### src/rtl/run_control_pkg.sv
// Shared types and defaults for the CPU run/step controller.
package run_control_pkg;

   typedef enum logic [1:0] {
      ST_IDLE = 2'b00,
      ST_RUN  = 2'b01,
      ST_STEP = 2'b10,
      ST_HALT = 2'b11
   } state_e;

   localparam int DEBOUNCE_CYCLES_DEF = 500000;
   localparam int CYC_W_DEF           = 32;

endpackage

### src/rtl/run_control_if.sv
// Board/CPU-side signal bundle of run_control; master drives the inputs, slave is the controller.
interface run_control_if
   import run_control_pkg::*;
#(
   parameter int CYC_W = CYC_W_DEF
) ();

   logic             slow_clk;
   logic             step_btn;
   logic             mode_run;
   logic             halt_req;
   logic             cpu_en;
   logic [1:0]       state;
   logic             halted;
   logic [CYC_W-1:0] cycle_count;

   modport master (
      output slow_clk, step_btn, mode_run, halt_req,
      input  cpu_en, state, halted, cycle_count
   );

   modport slave (
      input  slow_clk, step_btn, mode_run, halt_req,
      output cpu_en, state, halted, cycle_count
   );

endinterface

### src/rtl/btn_debounce.sv
// Push-button conditioner: 2-flop sync, level accepted after DEBOUNCE_CYCLES stable samples.
// press pulses for one cycle in the same cycle level rises.
module btn_debounce #(
   parameter int DEBOUNCE_CYCLES = 500000
) (
   input  logic clk,
   input  logic rst,
   input  logic btn_in,
   output logic level,
   output logic press
);

   localparam int CNT_W = (DEBOUNCE_CYCLES > 1) ? $clog2(DEBOUNCE_CYCLES) : 1;
   localparam logic [CNT_W-1:0] CNT_LAST = CNT_W'(DEBOUNCE_CYCLES - 1);

   logic [1:0]       sync_q;
   logic             level_q, level_d;
   logic             press_q, press_d;
   logic [CNT_W-1:0] cnt_q, cnt_d;

   // The run counter restarts whenever the synchronized input agrees with the accepted level.
   always_comb begin
      level_d = level_q;
      press_d = 1'b0;
      cnt_d   = '0;
      if (sync_q[1] != level_q) begin
         if (cnt_q == CNT_LAST) begin
            level_d = sync_q[1];
            press_d = sync_q[1];
         end else begin
            cnt_d = cnt_q + 1'b1;
         end
      end
   end

   always_ff @(posedge clk) begin
      if (!rst) begin
         sync_q  <= 2'b00;
         level_q <= 1'b0;
         press_q <= 1'b0;
         cnt_q   <= '0;
      end else begin
         sync_q  <= {sync_q[0], btn_in};
         level_q <= level_d;
         press_q <= press_d;
         cnt_q   <= cnt_d;
      end
   end

   assign level = level_q;
   assign press = press_q;

endmodule

### src/rtl/run_control.sv
// CPU clock-enable controller (free-run / single-step / halt); cpu_en is registered, one clk after the deciding event.
// Optional saturating pulse counter on cycle_count when RUN_CONTROL_CYCLE_COUNT_EN is defined.
module run_control
   import run_control_pkg::*;
#(
   parameter int DEBOUNCE_CYCLES = DEBOUNCE_CYCLES_DEF,
   parameter int CYC_W           = CYC_W_DEF
) (
   input  logic          clk,
   input  logic          rst,
   run_control_if.slave  ctl
);

   logic   slow_q;
   logic   tick;
   logic   step_level;
   logic   step_press;
   logic   btn_evt;
   state_e state_q, state_d;
   logic   cpu_en_q, cpu_en_d;

   btn_debounce #(
      .DEBOUNCE_CYCLES (DEBOUNCE_CYCLES)
   ) u_btn_debounce (
      .clk    (clk),
      .rst    (rst),
      .btn_in (ctl.step_btn),
      .level  (step_level),
      .press  (step_press)
   );

   assign tick    = ctl.slow_clk & ~slow_q;
   assign btn_evt = step_press & step_level;

   // halt_req is tested first in every state so it dominates tick, mode and button.
   always_comb begin
      state_d  = state_q;
      cpu_en_d = 1'b0;
      unique case (state_q)
         ST_IDLE: begin
            if (ctl.halt_req)      state_d = ST_HALT;
            else if (ctl.mode_run) state_d = ST_RUN;
            else if (btn_evt)      state_d = ST_STEP;
         end
         ST_RUN: begin
            if (ctl.halt_req)       state_d  = ST_HALT;
            else if (!ctl.mode_run) state_d  = ST_IDLE;
            else if (tick)          cpu_en_d = 1'b1;
         end
         ST_STEP: begin
            if (ctl.halt_req) begin
               state_d = ST_HALT;
            end else begin
               cpu_en_d = 1'b1;
               state_d  = ST_IDLE;
            end
         end
         ST_HALT: begin
            if (!ctl.halt_req && btn_evt && !ctl.mode_run) state_d = ST_IDLE;
         end
         default: state_d = ST_IDLE;
      endcase
      if (cpu_en_q) cpu_en_d = 1'b0;
   end

   always_ff @(posedge clk) begin
      if (!rst) begin
         slow_q   <= 1'b0;
         state_q  <= ST_IDLE;
         cpu_en_q <= 1'b0;
      end else begin
         slow_q   <= ctl.slow_clk;
         state_q  <= state_d;
         cpu_en_q <= cpu_en_d;
      end
   end

   assign ctl.cpu_en = cpu_en_q;
   assign ctl.state  = state_q;
   assign ctl.halted = (state_q == ST_HALT);

`ifdef RUN_CONTROL_CYCLE_COUNT_EN
   logic [CYC_W-1:0] cnt_q, cnt_d;

   assign cnt_d = (cpu_en_q && !(&cnt_q)) ? cnt_q + 1'b1 : cnt_q;

   always_ff @(posedge clk) begin
      if (!rst) cnt_q <= '0;
      else      cnt_q <= cnt_d;
   end

   assign ctl.cycle_count = cnt_q;
`else
   assign ctl.cycle_count = {CYC_W{1'b0}};
`endif

endmodule

### src/flat_wrapper.sv
// flat-port wrapper written by rule: the top's interface ports become plain ports
module run_control_flat import run_control_pkg::*;
#(
   parameter int DEBOUNCE_CYCLES = DEBOUNCE_CYCLES_DEF,
   parameter int CYC_W           = CYC_W_DEF
)
  (clk, rst, ctl_slow_clk, ctl_step_btn, ctl_mode_run, ctl_halt_req, ctl_cpu_en, ctl_state, ctl_halted, ctl_cycle_count);
  run_control_if #(.CYC_W(CYC_W)) ctl_i ();
  input  logic clk;
  input  logic rst;
  input wire logic [$bits(ctl_i.slow_clk)-1:0] ctl_slow_clk;
  input wire logic [$bits(ctl_i.step_btn)-1:0] ctl_step_btn;
  input wire logic [$bits(ctl_i.mode_run)-1:0] ctl_mode_run;
  input wire logic [$bits(ctl_i.halt_req)-1:0] ctl_halt_req;
  output wire logic [$bits(ctl_i.cpu_en)-1:0] ctl_cpu_en;
  output wire logic [$bits(ctl_i.state)-1:0] ctl_state;
  output wire logic [$bits(ctl_i.halted)-1:0] ctl_halted;
  output wire logic [$bits(ctl_i.cycle_count)-1:0] ctl_cycle_count;
  assign ctl_i.slow_clk = ctl_slow_clk;
  assign ctl_i.step_btn = ctl_step_btn;
  assign ctl_i.mode_run = ctl_mode_run;
  assign ctl_i.halt_req = ctl_halt_req;
  assign ctl_cpu_en = ctl_i.cpu_en;
  assign ctl_state = ctl_i.state;
  assign ctl_halted = ctl_i.halted;
  assign ctl_cycle_count = ctl_i.cycle_count;
  run_control #(.DEBOUNCE_CYCLES(DEBOUNCE_CYCLES), .CYC_W(CYC_W)) u_core (.clk(clk), .rst(rst), .ctl(ctl_i));
endmodule
### config.mk
export PLATFORM = ihp-sg13g2
export DESIGN_NAME = run_control_flat
export DESIGN_NICKNAME = d
export VERILOG_FILES = /design/src/rtl/run_control_pkg.sv /design/src/rtl/run_control_if.sv /design/src/rtl/btn_debounce.sv /design/src/rtl/run_control.sv /design/src/flat_wrapper.sv
export SDC_FILE = /design/constraint.sdc
export NUM_CORES = 1
export LEC_CHECK = 0
export ABC_AREA = 1
export BUFFER_PORTS_ARGS = -buffer_cell sg13g2_buf_2
export CORE_MARGIN = 24
export CORE_UTILIZATION = 49
export DETAILED_ROUTE_END_ITERATION = 8
export HOLD_SLACK_MARGIN = 0.03
export PLACE_DENSITY = 0.76
export SLEW_MARGIN = 20
export SYNTH_ARGS = -nofsm -noshare
export SYNTH_HDL_FRONTEND = slang
export SYNTH_SLANG_ARGS = --single-unit
### constraint.sdc
create_clock -name clk -period 3.3 [get_ports clk]
set_input_delay 0.66 -clock clk [delete_from_list [all_inputs] [get_ports clk]]
set_output_delay 0.66 -clock clk [all_outputs]
set_load 0.1 [all_outputs]
==> flow_summary_export.csv <==
group,metric,value,unit
pwr,seq_power_share,66.2,%
logic_synthesis,synth_compound_area_share,2.89,%
setup_path,reg2reg_depth,9,
clock_network,cts_root_buffer,"buf_4",
global_routing,grtUsageTotal,3.79,%
finish,syn2layout_area_growth,13.5,%
floorplanning,die_area,14500,sq um
drt,drt_iter0_drc,21,
floorplanning,pin_count,42,
drt,routed_wl,3850,microns
logic_synthesis,synth_comb_area_leader,"simple AND/OR/NAND/NOR gates",
floorplanning,start_util,52.5,%
finish,nets,231,
setup_path,reg2reg_from,"u_core.u_btn_debounce.cnt_q[0]$_SDFF_PP0_",
floorplanning,dieHeight,120,microns
logic_synthesis,synth-main-ff-cell,"dfrbpq_1",
global_routing,grt_overflow_total,0,
timing,slew_headroom,91.0,%
logic_synthesis,synthMuxAreaShare,0,%
pwr,powerDensity,233,nW/um^2
floorplanning,row_count,18,
logic_synthesis,ys_ff_latch,27,
drt,drtAntennaViolNets,0,
timing,drv_fanout,0,
setup_path,crit_path_max_fanout,5,
logic_synthesis,synth-xor-area-share,0.564,%
setup_path,critPathLaunchType,"flip-flop",
setup_path,r2r_setup_slack,1590,ps
setup_path,worstSetupEndpointType,"flip-flop",
logic_synthesis,synth-seq-area-share,51.4,%
finish,drive_gt1_share,10.3,%
setup_path,cp.arrival,1780,ps
clock_network,hold_buffers,0,
drt,first_pass_iters,4,
timing,timing.final.crit_share,51.8,%
place,place.gp.congestion,0.537,
drt,wire_per_inst,17.2,microns
finish,antenna_cells,0,
timing,maxSlewViolCount,0,
timing,setup_violations,0,
place,place_hpwl,3260,microns
logic_synthesis,postSynthAreaPerCell,14.1,sq um
drt,vias,1018,
clock_network,tritoncts,"built",
global_routing,grt_max_degree,9,
setup_path,required,3370,ps
timing,rsz0062_at_grt,"false",
pwr,power_leakage,132,nW
clock_network,ctsResizeCount,0,
pwr,pwr-share-clk,17.8,%
floorplanning,fp.coreArea,4900,sq um
clock_network,clock_latency,190,ps
floorplanning,dieWidth,120,microns
pwr,swShare,24.5,%
setup_path,cp-endpoint,"u_core.u_btn_debounce.cnt_q[18]$_SDFF_PP0_",
pwr,worst_ir_drop_vdd,1.35,mV
pwr,intPower,0.000513,W
setup_path,r2r_end,"u_core.u_btn_debounce.cnt_q[18]$_SDFF_PP0_",
timing,fin_crit,1710,ps
logic_synthesis,synth_cells,183,
outcome,outcome,"finished, final reports clean",
pwr,total_power,0.000679,W
setup_path,startpoint,"u_core.u_btn_debounce.cnt_q[0]$_SDFF_PP0_",
clock_network,postCtsSetupBuffers,0,
global_routing,antenna_found_initial,0,
timing,finalClockSkew,4.53,ps
logic_synthesis,syn-cell-area,2570,sq um
clock_network,clk_pin_slew,50,ps
timing,fin_setup_tns,0,ps
clock_network,clock_sinks,27,
pwr,pwr-share-comb,16.0,%
drt,viasPerCell,4.54,
timing,worst_pin_slew,226,ps
clock_network,cts_max_level,2,
timing,hold_viol,0,
floorplanning,well_tap_count,0,
timing,timing.fmax,0.585,GHz
logic_synthesis,synth.distinct_cells,26,
clock_network,cts_buffer_depth,2,
setup_path,path_class,"reg2reg",
global_routing,grt_pass1_vias,1094,
run,max_cap_viol_count,0,
global_routing,grt_pass1_wl,6060,microns
hold_path,hold_path_class,"reg2reg",
place,port_buffers,9,
pwr,switchingPower,0.000166,W
logic_synthesis,ys.warnings.count,1,
clock_network,cts_buffers,5,
drt,drc,0,
logic_synthesis,synth-simple-area-share,29.5,%
[cell usage in the layout (no fill, tap or decap), types with 4 or more instances in the layout]
cell      netlist  final
dfrbpq_1       27     27
nor3_1         17     17
buf_4           0      5
nor2_1         27     27
buf_2           0      9
tielo           1     32
inv_1          27     28
nand3_1         4      4
o21ai_1         4      4
tiehi           1     27
nand2_1        14     14
[per-layer routing]
metal / wire length (microns) / GRT usage [%] / up-vias / part of all wire [%]
Metal2: 1890 / 8.45 / 427 / 49
Metal4: 39 / 0 / 0 / 1.0
Metal1: - / - / 587 / -
Metal5: 0 / 0 / - / 0
Metal3: 1920 / 6.86 / 4 / 50
[flip-flops by register name, indices dropped and copies added, names as in the netlist]
register and cells:
u_core.ctl.cpu_en 1, u_core.u_btn_debounce.sync_q 2, u_core.u_btn_debounce.press 1, u_core.u_btn_debounce.cnt_q 19, u_core.ctl.state 2, u_core.u_btn_debounce.level 1
u_core.slow_q 1
[cell families after synthesis]
family,count (synthesis)
other,2
flip-flops,27
AND/OR/NAND/NOR,85
XOR/XNOR,1
buffers and inverters,60
AO/OA/AOI/OAI,8
[worst max-delay path, cell delays in order (launching register included)]
cell and delay, ps:
dfrbpq_1 210, nand3_1 160, nor3_2 160, nand4_1 210, nor3_2 160, nand4_1 230, nor3_2 160, nand3_1 150
nand2b_2 50, nor2b_2 100
[how the worst min path moves through the flow]
stage	depth (start not counted)	slack [ps]	to	startpoint
after floorplan	2	240	u_core.u_btn_debounce.sync_q[1]$_SDFF_PN0_	u_core.u_btn_debounce.sync_q[0]$_SDFF_PN0_
after global placement	2	250	u_core.u_btn_debounce.sync_q[1]$_SDFF_PN0_	u_core.u_btn_debounce.sync_q[0]$_SDFF_PN0_
after detailed placement	2	250	u_core.u_btn_debounce.sync_q[1]$_SDFF_PN0_	u_core.u_btn_debounce.sync_q[0]$_SDFF_PN0_
after CTS	2	270	u_core.u_btn_debounce.sync_q[1]$_SDFF_PN0_	u_core.u_btn_debounce.sync_q[0]$_SDFF_PN0_
after global routing	2	270	u_core.u_btn_debounce.sync_q[1]$_SDFF_PN0_	u_core.u_btn_debounce.sync_q[0]$_SDFF_PN0_
final	2	260	u_core.u_btn_debounce.sync_q[1]$_SDFF_PN0_	u_core.u_btn_debounce.sync_q[0]$_SDFF_PN0_
[synthesized netlist by cell type (2+ instances only)]
cell,n,area share [%]
dfrbpq_1,27,51
o21ai_1,4,1.4
nor3_2,3,1.9
buf_1,33,9.3
nand2_1,14,3.9
nor4_1,3,1.3
nor2_1,27,7.6
nor2b_2,2,0.99
nor2b_1,3,1.1
nor3_1,17,6.0
nor2_2,2,0.85
a21oi_1,3,1.1
nand3_1,4,1.4
inv_1,27,5.7
nand4_1,3,1.3
[area by class of cell]
class	count	area, sq um
multi-input cells	94	849
clock inverters	1	5.44
flip-flops and latches	27	1320
tie cells	59	428
inverters	27	147
clock buffers	5	72.6
repair buffers	11	96.2
fillers	263	1980
[power by group through the flow]
stage	Sequential [W]	Combinational (W)	Clock [W]
2_1_floorplan	0.000466	0.0000945	0
3_3_place_gp	0.000456	0.000106	0
3_5_place_dp	0.000456	0.000106	0
4_1_cts	0.000449	0.000106	0.000128
5_1_grt	0.000449	0.000114	0.000139
6_report	0.000450	0.000108	0.000121
[metrics by stage]
stage                     hold slack [ps]  util [%]  cell area (sq um)  worst slack [ps]  cells
after global placement                248      58.0               2840              1700    218
after detailed placement              251      58.0               2840              1600    218
after floorplan                       239         -               2990              1670    240
after CTS                             265      59.6               2920              1570    224
final                                 261      59.6               2920              1590    224
after global routing                  270      59.6               2920              1370    224
(Power assumes the default switching activity.)
